`src/rtl/store_buffer.sv`:
```
// store_buffer
//   Posted-write buffer between the load/store path and Data_Mem. Stores are
//   queued in a circular FIFO and drained in order, one per cycle in which the
//   memory port is not needed by a load that misses the buffer. Loads always
//   get the port first.
//
//   Build option: SB_FWD_EN
//     defined   - a load that hits a queued store is forwarded from the
//                 youngest matching entry (no stall, no memory read).
//     undefined - a load that hits a queued store stalls until no entry
//                 matches; ld_data is 0 while stalled.
//
//   Ports
//     clk, rst_n                    clock, async active-low reset
//     st_valid/st_addr/st_data      store request
//     st_ready                      store accepted when st_valid && st_ready
//     ld_valid/ld_addr              load request (combinational service)
//     ld_data, ld_stall             load result / load must be held
//     flush_req, flush_done         drain request / one-cycle completion pulse
//     count                         occupied entries
//     mem_read/mem_write/mem_addr/mem_wdata/mem_rdata   Data_Mem port
module store_buffer #(
  parameter int AW    = 8,
  parameter int DW    = 8,
  parameter int DEPTH = 4
) (
  input  logic                         clk,
  input  logic                         rst_n,
  input  logic                         st_valid,
  input  logic [AW-1:0]                st_addr,
  input  logic [DW-1:0]                st_data,
  output logic                         st_ready,
  input  logic                         ld_valid,
  input  logic [AW-1:0]                ld_addr,
  output logic [DW-1:0]                ld_data,
  output logic                         ld_stall,
  input  logic                         flush_req,
  output logic                         flush_done,
  output logic [$clog2(DEPTH+1)-1:0]   count,
  output logic                         mem_read,
  output logic                         mem_write,
  output logic [AW-1:0]                mem_addr,
  output logic [DW-1:0]                mem_wdata,
  input  logic [DW-1:0]                mem_rdata
);

  localparam int PW = $clog2(DEPTH);
  localparam int CW = $clog2(DEPTH+1);

  typedef enum logic [1:0] {RUN, FLUSH, DONE} state_t;

  state_t          state;
  logic [AW-1:0]   addr_q [DEPTH];
  logic [DW-1:0]   data_q [DEPTH];
  logic [PW-1:0]   head;
  logic [PW-1:0]   tail;
  logic [PW-1:0]   slot;
  logic            hit;
  logic [DW-1:0]   fwd_data;
  logic            miss_rd;
  logic            push;
  logic            pop;
  logic [CW-1:0]   count_next;

  // Search only occupied slots, oldest to youngest, so the last match
  // (the youngest store to that address) wins.
  always_comb begin
    hit      = 1'b0;
    fwd_data = '0;
    slot     = '0;
    for (int k = 0; k < DEPTH; k++) begin
      slot = head + PW'(k);
      if (ld_valid && (CW'(k) < count) && (addr_q[slot] == ld_addr)) begin
        hit      = 1'b1;
        fwd_data = data_q[slot];
      end
    end
  end

  // rst_n gates the port so nothing reaches Data_Mem while reset is held.
  assign miss_rd    = rst_n && ld_valid && !hit;
  assign pop        = rst_n && !miss_rd && (count != '0);
  assign st_ready   = (state == RUN) && (count < CW'(DEPTH));
  assign push       = st_valid && st_ready;
  assign count_next = count + CW'(push) - CW'(pop);

  always_comb begin
    mem_read  = 1'b0;
    mem_write = 1'b0;
    mem_addr  = '0;
    mem_wdata = '0;
    ld_data   = '0;
    ld_stall  = 1'b0;
    if (miss_rd) begin
      mem_read = 1'b1;
      mem_addr = ld_addr;
      ld_data  = mem_rdata;
    end else if (pop) begin
      mem_write = 1'b1;
      mem_addr  = addr_q[head];
      mem_wdata = data_q[head];
    end
`ifdef SB_FWD_EN
    if (rst_n && hit) ld_data = fwd_data;
`else
    if (rst_n && hit) ld_stall = 1'b1;
`endif
  end

  // Entry storage carries no reset; occupancy is tracked by the pointers.
  always_ff @(posedge clk) begin
    if (push) begin
      addr_q[tail] <= st_addr;
      data_q[tail] <= st_data;
    end
  end

  always_ff @(posedge clk or negedge rst_n) begin
    if (!rst_n) begin
      head       <= '0;
      tail       <= '0;
      count      <= '0;
      state      <= RUN;
      flush_done <= 1'b0;
    end else begin
      if (push) tail <= tail + PW'(1);
      if (pop)  head <= head + PW'(1);
      count      <= count_next;
      flush_done <= 1'b0;
      case (state)
        RUN:     if (flush_req) state <= FLUSH;
        FLUSH:   if (count_next == '0) begin
                   state      <= DONE;
                   flush_done <= 1'b1;
                 end
        DONE:    state <= RUN;
        default: state <= RUN;
      endcase
    end
  end

endmodule

```
`config.mk`:
```
export PLATFORM = asap7
export DESIGN_NAME = store_buffer
export DESIGN_NICKNAME = d
export VERILOG_FILES = /design/src/rtl/store_buffer.sv
export SDC_FILE = /design/constraint.sdc
export NUM_CORES = 1
export LEC_CHECK = 0
export BUFFER_PORTS_ARGS = -buffer_cell BUFx2_ASAP7_75t_R
export CORE_UTILIZATION = 40
export CORNER = BC
export CTS_BUF_LIST = BUFx4_ASAP7_75t_R
export CTS_CLUSTER_DIAMETER = 15
export DETAILED_ROUTE_END_ITERATION = 8
export MAX_ROUTING_LAYER = M5
export PLACE_DENSITY = 0.57
export SYNTH_ARGS = -nofsm -noshare
export SYNTH_HDL_FRONTEND = slang
export SYNTH_SLANG_ARGS = --single-unit
export TNS_END_PERCENT = 5
```
`constraint.sdc`:
```
# times in ps, capacitances in fF
create_clock -name clk -period 550 [get_ports clk]
set_input_delay 0 -clock clk [delete_from_list [all_inputs] [get_ports clk]]
set_output_delay 0 -clock clk [all_outputs]
set_load 2 [all_outputs]
```
-- Yosys cells after proc, flatten, opt, wreduce, memory -nomap -nowiden
Memory sizes are Yosys's and may differ from the RTL's.
Cells that the tools add are included.
- output and inout bits: 32
- word-level logic and storage cells: 66
- memory bits (writable): 64
- memories: 2
- bits in registers: 10
- bits of input ports: 37
- memory list (memory ; words ; bits a word ; read ports ; clocked after memory_dff ; wr ports ; RTL line ; source):
    addr_q ; 4 ; 8 ; 4 ; 0 ; 1 ; 53 ; logic [AW-1:0] addr_q [DEPTH];
    data_q ; 4 ; 8 ; 1 ; 0 ; 1 ; 54 ; logic [DW-1:0] data_q [DEPTH];
- reduce and logical (&&, ||, !) cells: 21
- multiplexer cells: 20
- add/subtract/negate cells: 6
- order comparisons: 5
- equal/unequal tests: 7
- operators with widths (operator ; count):
    $mux 8 ; 5
    $eq 8x8->1 ; 4
    $logic_and 1x1->1 ; 15
    $mux 1 ; 12
    $lt 1x3->1 const A ; 2
    $lt 2x3->1 const A ; 2
    $add 2x1->2 const B ; 2
    $add 2x2->2 const B ; 2
    $mux 2 ; 2
    $ne 2x2->1 const B ; 2
    $pmux 2 s2 ; 1
    $add 3x1->3 ; 1
    $logic_not 3->1 ; 1
    $lt 3x3->1 const B ; 1
    $reduce_bool 3->1 ; 1
    $sub 3x1->3 ; 1
    $eq 2x1->1 const B ; 1
    $logic_not 1->1 ; 2
    $logic_not 2->1 ; 1
    $reduce_and 2->1 ; 1

-- Longest topological paths before layout
Gate-level depths: netlist of run 1.
- depth after elaboration: 16
- mapped depth: 19
- gate-level depth less buffers: 16

-- Worst setup path after synthesis of run 1
No wires, ideal clock.
- kind: flip-flop to flip-flop
- start: register head[0]
- end: register state[0]
- slack: 120.3 ps
- clock period less this slack: 429.7 ps
- setup time: 15.1 ps
- buffers on the path: 2
- data arrival time: 414.6 ps
- data required time: 534.9 ps
- cell stages (with the launch flop): 18
- cell sequence: DFFASRHQNx1 > INVx1 > BUFx2 > OA211x2 > OR3x1 > AOI22x1 > AND5x2 > AO32x1 > AO211x2 > INVx3 > BUFx6f > OR3x2 > AOI21x1 > FAx1 > NAND2x1 > OR4x1 > AO21x1 > AND5x1
- cells in the longest elaborated chain, start to end: 16
- elaborated cells between the ends (all ways): 25
- those cells by class: add/sub: 4; eq/ne: 5; mux: 4; reduce/logical: 11; memory: 1
- ends and longest elaborated chain (element ; RTL line ; source):
    start: declaration ; 55 ; logic [PW-1:0] head;
    start signal: assignment ; 127 ; if (pop) head <= head + PW'(1);
    $add 2x1->2 or $mem_v2 4x8 (tied branches) ; n/a ;
    $mem_v2 4x8 (*) ; n/a ;
    $eq 8x8->1 or $logic_and 1x1->1 (tied branches) ; 73 ; if (ld_valid && (CW'(k) < count) && (addr_q[slot] == ld_addr)) begin
    $logic_and 1x1->1 or $mux 1 (tied branches) ; 73 ;
    $mux 1 (2 in a row) ; 73 ;
    $mux 1 (*) ; 73 ;
    $logic_not 1->1 (*) ; 81 ; assign miss_rd = rst_n && ld_valid && !hit;
    $logic_and 1x1->1 (*) ; 81 ;
    $logic_not 1->1 (*) ; 82 ; assign pop = rst_n && !miss_rd && (count != '0);
    $logic_and 1x1->1 (*) (2 in a row) ; 82 ;
    $sub 3x1->3 (*) ; 85 ; assign count_next = count + CW'(push) - CW'(pop);
    $logic_not 3->1 (*) ; 132 ; FLUSH: if (count_next == '0) begin
    $ne 2x2->1 (no line) (*) ; n/a ;
    $reduce_and 2->1 (no line) (*) ; n/a ;
    end signal: assignment ; 131 ; RUN: if (flush_req) state <= FLUSH;
    end signal: assignment ; 133 ; state <= DONE;
    end signal: assignment ; 136 ; DONE: state <= RUN;
    end: declaration ; 52 ; state_t state;
Every way passes the cells marked *; elsewhere a longest branch is shown, timed or not.
A chain may end at the register's enable or synchronous reset.

-- Final worst setup path of run 1
- start: register head[1]
- end: register state[0]
The elaborated chain is that of the path after synthesis.

==> results.py, run 1 <==
metrics = {
    "die": {
        "num_rows": 50,
        "initial_core_util_pct": 40.45,
        "die_area_sq_um": 243.5,
        "die_h_microns": 15.60,
        "dieWidth_microns": 15.60,
        "ios": 69,
        "core_area_sq_um": 183.0,
    },
    "yosys": {
        "yosys_warnings": 1,
        "yosysTopAreaCell": "DFFHQNx1",
        "yosys.area.top_type_share_pct": 25.21,
        "synth_cells": 599,
        "synth.distinct_cells": 45,
        "syn_area_sq_um": 74.02,
        "synth_area_leaders": "DFFHQNx1 (25%), AO21x1 (10%), OA211x2 (6.6%), NOR2x1 (6.1%), AND2x2 (6.0%)",
        "syn_avg_cell_area_sq_um": 0.1236,
        "ys_seq_elements": 74,
        "async_flop_share_pct": 13.51,
        "ys_seq_area_share_pct": 30.33,
        "synth_ff_type": "DFFHQNx1",
    },
    "timing": {
        "period_share_pct": 93.39,
        "fin_tns_setup_ps": 0,
        "whs_ps": 1.361,
        "fin_crit_ps": 513.7,
        "slew_headroom_pct": 29.02,
        "maxSlewViolCount": 0,
        "rsz0062_at_grt": "no",
        "hold_viol": 0,
        "fin_skew_ps": 4.332,
        "fmaxAchievable_ghz": 1.947,
        "setup_viol": 0,
        "worstMarginPinSlew_ps": 227.1,
    },
    "cts": {
        "ctsResizeCount": 0,
        "clk_latency_ps": 49,
        "postCtsSetupRepairBufs": 0,
        "cts_tree": "built",
        "cts_htree_levels": 3,
        "cts_root_buffer": "BUFx4",
        "clk_pin_slew_ps": 21,
        "numCtsBuffers": 9,
        "clk_path_buf_depth": 2,
        "clock_sinks": 74,
    },
    "placed_design": {
        "io_buffer_count": 68,
        "gp_congestion": 0.5975,
        "dp.cells": 739,
        "dp_hpwl_microns": 1126,
        "placed_cell_area_sq_um": 79.04,
    },
    "grt": {
        "grtUsageTotal_pct": 10.54,
        "grt_max_degree": 58,
        "grt_pass1_vias": 5258,
        "overflow": 0,
        "grt_pass1_wl_microns": 2550,
    },
    "cells_and_area": {
        "fin_cells": 826,
        "drive_gt1_share_pct": 45.18,
        "nets": 759,
        "num_antenna_cells": 0,
        "syn2layout_area_growth_pct": 15.78,
        "fill_cells": 991,
        "fin_area_sq_um": 85.70,
    },
    "setup_path": {
        "r2r_setup_slack_ps": 36,
        "worstPathCellList": "BUFx6f -> NAND2x1 -> OA211x2 -> OA31x2 -> OA221x2 -> AND5x1 -> AO21x1 -> AO211x2 -> INVx3 -> OR3x2 -> AOI21x1 -> FAx1 -> NAND2x1 -> OR4x1 -> AO21x1 -> AND5x1",
        "critPathRequiredTime_ps": 586,
        "worstPathMaxFanout": 57,
        "critPathKind": "flop to flop",
        "path_buf_inv": 2,
        "cp-start-kind": "flop",
        "arrival_ps": 549,
        "startpoint": "head[1]",
        "worst_path_max_delay_cell": "DFFASRHQNx1",
        "end_kind": "flop",
        "critPathTopFamily": "simple AND/OR/NAND/NOR gates",
        "cpPeakStageDelay_ps": 72,
        "r2r-start": "head[1]",
    },
    "power_and_ir_drop": {
        "pwr_density_cell_nw_per_um2": 19890,
        "ir_drop_mv": 4.328,
        "p_leak_nw": 51.14,
    },
    "run_status": {
        "status": "finished, final reports clean",
    },
    "detailed_routing": {
        "vias": 5503,
        "vias_per_cell": 6.662,
        "drtPass1Iterations": 4,
        "wire_per_inst_microns": 1.938,
        "drt_wl_total_microns": 1601,
        "antenna_left": 0,
        "drtIter0Drc": 145,
        "drc_errors": 0,
    },
    "hold_path": {
        "hp-class": "input pin to async pin",
    },
    "run": {
        "cap_violations": 0,
    },
}
synthesized netlist by cell type, drive strengths merged, types with 5 or more instances:
cell / number
AND2: 51
OAI21: 12
AND5: 5
AO21: 88
XOR2: 5
AO22: 8
NAND2: 49
XNOR2: 27
OA21: 25
AND3: 6
OA211: 42
DFFHQN: 64
INV: 50
OR3: 15
BUF: 43
AOI211: 9
DFFASRHQN: 10
NOR2: 52
AOI21: 8
OR2: 6
cells in the final DEF (no fill, tap or decap), drive strengths merged, types with 2 or more instances in the layout:
master / n
AND2: 51
AND3: 6
AND4: 2
AND5: 5
AO21: 88
AO211: 3
AO22: 8
AOI21: 8
AOI211: 9
AOI22: 2
BUF: 154
DFFASRHQN: 10
DFFHQN: 64
INV: 57
NAND2: 49
NAND3: 2
NOR2: 52
NOR3: 2
OA21: 25
OA211: 42
OAI21: 12
OR2: 6
OR3: 15
OR4: 3
TIEHI: 10
XNOR2: 27
XOR2: 5
worst register-to-register path: cells and delay by family, from the launching register on:
kind / cells / stage delay, ps
AOI/OAI and AO/OA: 7 / 129
buffers and inverters: 2 / 55
DFF: 1 / 72
and+or+nand+nor: 6 / 196
adders and majority gates: 1 / 47
state kept, by name (all words and copies together), names as in the netlist:
signal / count
count: 3
data_q: 32
tail: 2
state: 2
head: 2
flush_done: 1
addr_q: 32
what timing repair did:
action | 4_1_cts | 5_1_grt
hold buffers | 70 | 1
endpoints found under the setup margin | 0 | 0
endpoints found under the hold margin | 77 | 2
power breakdown:
group          switching (W)  internal, W  total, W
sequential          0.000107     0.000399  0.000507
combinational       0.000485     0.000585   0.00107
clock              0.0000818    0.0000464  0.000128
through the flow:
| step | power (W) | setup slack (ps) | utilization [%] |
|---|---|---|---|
| after detailed placement | 0.001550 | 47.82 | 43.20 |
| after global routing | 0.001773 | 18.75 | 46.84 |
| after CTS | 0.001709 | 42.43 | 46.80 |
| final | 0.001704 | 36.34 | 46.84 |
| after floorplan | 0.001455 | 120.3 | - |
| after global placement | 0.001541 | 55.67 | 43.20 |
path summary, 6_finish.rpt:
kind,endpoint,depth (start not counted)
max in group asynchronous,count[2],5
min in group clk,data_q[3][7],5
hold reg to reg,data_q[2][5],2
setup / recovery,state[0],16
setup reg to reg,state[0],16
hold / removal,head[1],5
cell type report:
type                    count  area (sq um)  share of cell area, %
multi-input cells         431         45.39                  52.96
flip-flops and latches     74         22.45                  26.20
repair buffers            145         10.77                  12.57
well taps                 100         2.916                  3.403
inverters                  50         2.245                  2.620
clock buffers               9        0.9185                  1.072
clock inverters             7        0.5686                 0.6635
tie cells                  10        0.4374                 0.5104
metal layers:
layer,track usage (%),routed length (microns),vias to the layer above
M5,2.394,40,0
M1,-,-,2268
M6,-,0,0
M3,15.89,746,217
M2,19.31,710,2990
M4,1.868,104,28
M7,-,0,-
cell families (layout without fill, tap and decap cells):
logic type / Yosys count / in the layout / synth area share (%)
xor gates and xnor gates: 32 / 32 / 6.953
buffers and inverters: 93 / 211 / 8.292
AOI/OAI and AO/OA: 203 / 203 / 30.00
and+or+nand+nor: 194 / 194 / 23.91
DFF: 74 / 74 / 30.33
other: 1 / 10 / 0.05909
adders and majority gates: 2 / 2 / 0.4530
Power figures use the tool's default switching activity.
==> run 2, diff against run 1 <==
--- a/config.mk
+++ b/config.mk
@@ -11,8 +11,10 @@
 export CTS_BUF_LIST = BUFx4_ASAP7_75t_R
 export CTS_CLUSTER_DIAMETER = 15
 export DETAILED_ROUTE_END_ITERATION = 8
+export GPL_TIMING_DRIVEN = 0
 export MAX_ROUTING_LAYER = M5
 export PLACE_DENSITY = 0.57
+export SETUP_SLACK_MARGIN = 10.0
 export SYNTH_ARGS = -nofsm -noshare
 export SYNTH_HDL_FRONTEND = slang
 export SYNTH_SLANG_ARGS = --single-unit
==> results.py, run 2 (same netlist as run 1, synthesis figures left out) <==
metrics = {
    "cts": {
        "clk_path_buf_depth": 2,
        "clock_sinks": 74,
        "numCtsBuffers": 9,
        "clk_pin_slew_ps": 21,
        "postCtsSetupRepairBufs": 0,
        "clk_latency_ps": 50,
        "cts_htree_levels": 3,
        "cts_root_buffer": "BUFx4",
        "postCtsHoldBufs": 73,
        "cts_tree": "built",
        "ctsResizeCount": 0,
    },
    "power_and_ir_drop": {
        "combinationalPowerShare_pct": 63.8,
        "ir_drop_mv": 3.966,
        "seq_power_share_pct": 28.6,
        "p_leak_nw": 53.56,
        "p_switching_w": 0.0007025,
        "clkPwrFrac_pct": 7.5,
        "switching_share_pct": 39.85,
        "total_power_w": 0.001763,
        "p_int_w": 0.001060,
        "pwr_density_cell_nw_per_um2": 19820,
    },
    "detailed_routing": {
        "vias": 5809,
        "drtIter0Drc": 52,
        "wire_per_inst_microns": 2.061,
        "vias_per_cell": 6.763,
        "antenna_left": 0,
        "m3_length_microns": 920,
        "drtPass1Iterations": 3,
        "drt_wl_total_microns": 1770,
        "dr.max_layer_used": "M5",
        "drc_errors": 0,
        "m2Wirelength_microns": 713,
        "wl_m4_microns": 110,
    },
    "cells_and_area": {
        "mostFrequentLayoutCells": "BUFx2 (164), AO21x1 (88), DFFHQNx1 (64)",
        "syn2layout_area_growth_pct": 20.15,
        "top_regs": "addr_q x32, data_q x32, count x3",
        "post-route-util_pct": 48.61,
        "num_antenna_cells": 0,
        "drive_gt1_share_pct": 47.56,
        "nets": 792,
        "final_common_cell": "BUFx2",
    },
    "placed_design": {
        "pre_cts_ws_ps": 80.81,
        "dp_hpwl_microns": 1372,
        "io_buffer_count": 62,
        "gp_congestion": 0.6188,
    },
    "timing": {
        "hold_viol": 0,
        "fin_tns_setup_ps": 0,
        "worstMarginPinSlew_ps": 51.40,
        "maxSlewViolCount": 0,
        "fin_ws_ps": 74.20,
        "setup_viol": 0,
        "fin_skew_ps": 3.958,
        "slew_headroom_pct": 83.94,
        "period_share_pct": 86.51,
        "fin_crit_ps": 475.8,
        "fmaxAchievable_ghz": 2.102,
        "rsz0062_at_grt": "no",
    },
    "die": {
        "num_rows": 50,
        "initial_core_util_pct": 40.45,
        "die_h_microns": 15.60,
        "die_area_sq_um": 243.5,
        "ios": 69,
        "dieWidth_microns": 15.60,
        "core_area_sq_um": 183.0,
    },
    "setup_path": {
        "critPathRequiredTime_ps": 588,
        "critPathKind": "flop to flop",
        "worstPathMaxFanout": 10,
        "end_kind": "flop",
        "cp-start-kind": "flop",
        "arrival_ps": 514,
    },
    "grt": {
        "grt_max_degree": 15,
        "grt_pass1_vias": 5484,
        "grt_pass1_wl_microns": 2728,
        "grtUsageTotal_pct": 11.60,
        "overflow": 0,
    },
    "hold_path": {
        "hp-class": "input pin to async pin",
    },
    "run": {
        "cap_violations": 0,
    },
    "run_status": {
        "status": "finished, final reports clean",
    },
}
[run 2: layer usage]
layer | up-vias | GRT usage [%]
M1 | 2335 | -
M2 | 3201 | 19.26
M3 | 249 | 19.81
M4 | 24 | 2.013
M5 | 0 | 1.808
M6 | 0 | -
M7 | - | -
[run 2: power groups by stage]
stage	Combinational [W]	Sequential, W	Clock, W
2_1_floorplan	0.000955	0.000500	0
3_3_place_gp	0.00108	0.000512	0
3_5_place_dp	0.00109	0.000513	0
4_1_cts	0.00113	0.000505	0.000134
5_1_grt	0.00117	0.000512	0.000141
6_report	0.00113	0.000505	0.000133
[run 2: worst paths after layout]
| path | from | endpoint | slack, ps | cells past startpoint |
|---|---|---|---|---|
| max in group asynchronous | rst_n | tail[0] | 531 | 5 |
| hold reg to reg | data_q[2][1] | data_q[2][1] | 46 | 2 |
| setup reg to reg | head[0] | state[0] | 74 | 17 |
| setup / recovery | head[0] | state[0] | 74 | 17 |
| min in group clk | st_data[1] | data_q[1][1] | 2 | 5 |
| hold / removal | rst_n | flush_done | 2 | 5 |
[run 2: cell type report]
class / instances / area [sq um]
clock buffers: 9 / 0.9185
flip-flops and latches: 74 / 22.45
plain buffers: 43 / 3.893
multi-input cells: 431 / 45.39
fillers: 994 / 94.04
inverters: 50 / 2.245
clock inverters: 7 / 0.8456
well taps: 100 / 2.916
repair buffers: 135 / 9.842
tie cells: 10 / 0.4374
[run 2: critical path, cell delays in order, from the launching register on]
cell         delay, ps
DFFASRHQNx1         55
INVx1               19
BUFx2               28
BUFx2               30
NAND3x1             13
AND4x1              24
AND5x1              30
AO32x1              23
AO211x2             31
INVx3               10
BUFx6f              16
OR3x2               28
AOI21x1             12
FAx1                47
NAND2x1             32
OR4x1               18
AO21x1              11
AND5x1              28
[run 2: through the flow]
step / instances / area, sq um / hold slack (ps)
after global routing: 859 / 88.94 / 0.6415
after global placement: 770 / 81.85 / 4.815
after floorplan: 608 / 74.42 / -16.90
final: 859 / 88.94 / 1.977
after CTS: 859 / 88.94 / 0.7165
after detailed placement: 770 / 81.85 / 4.892
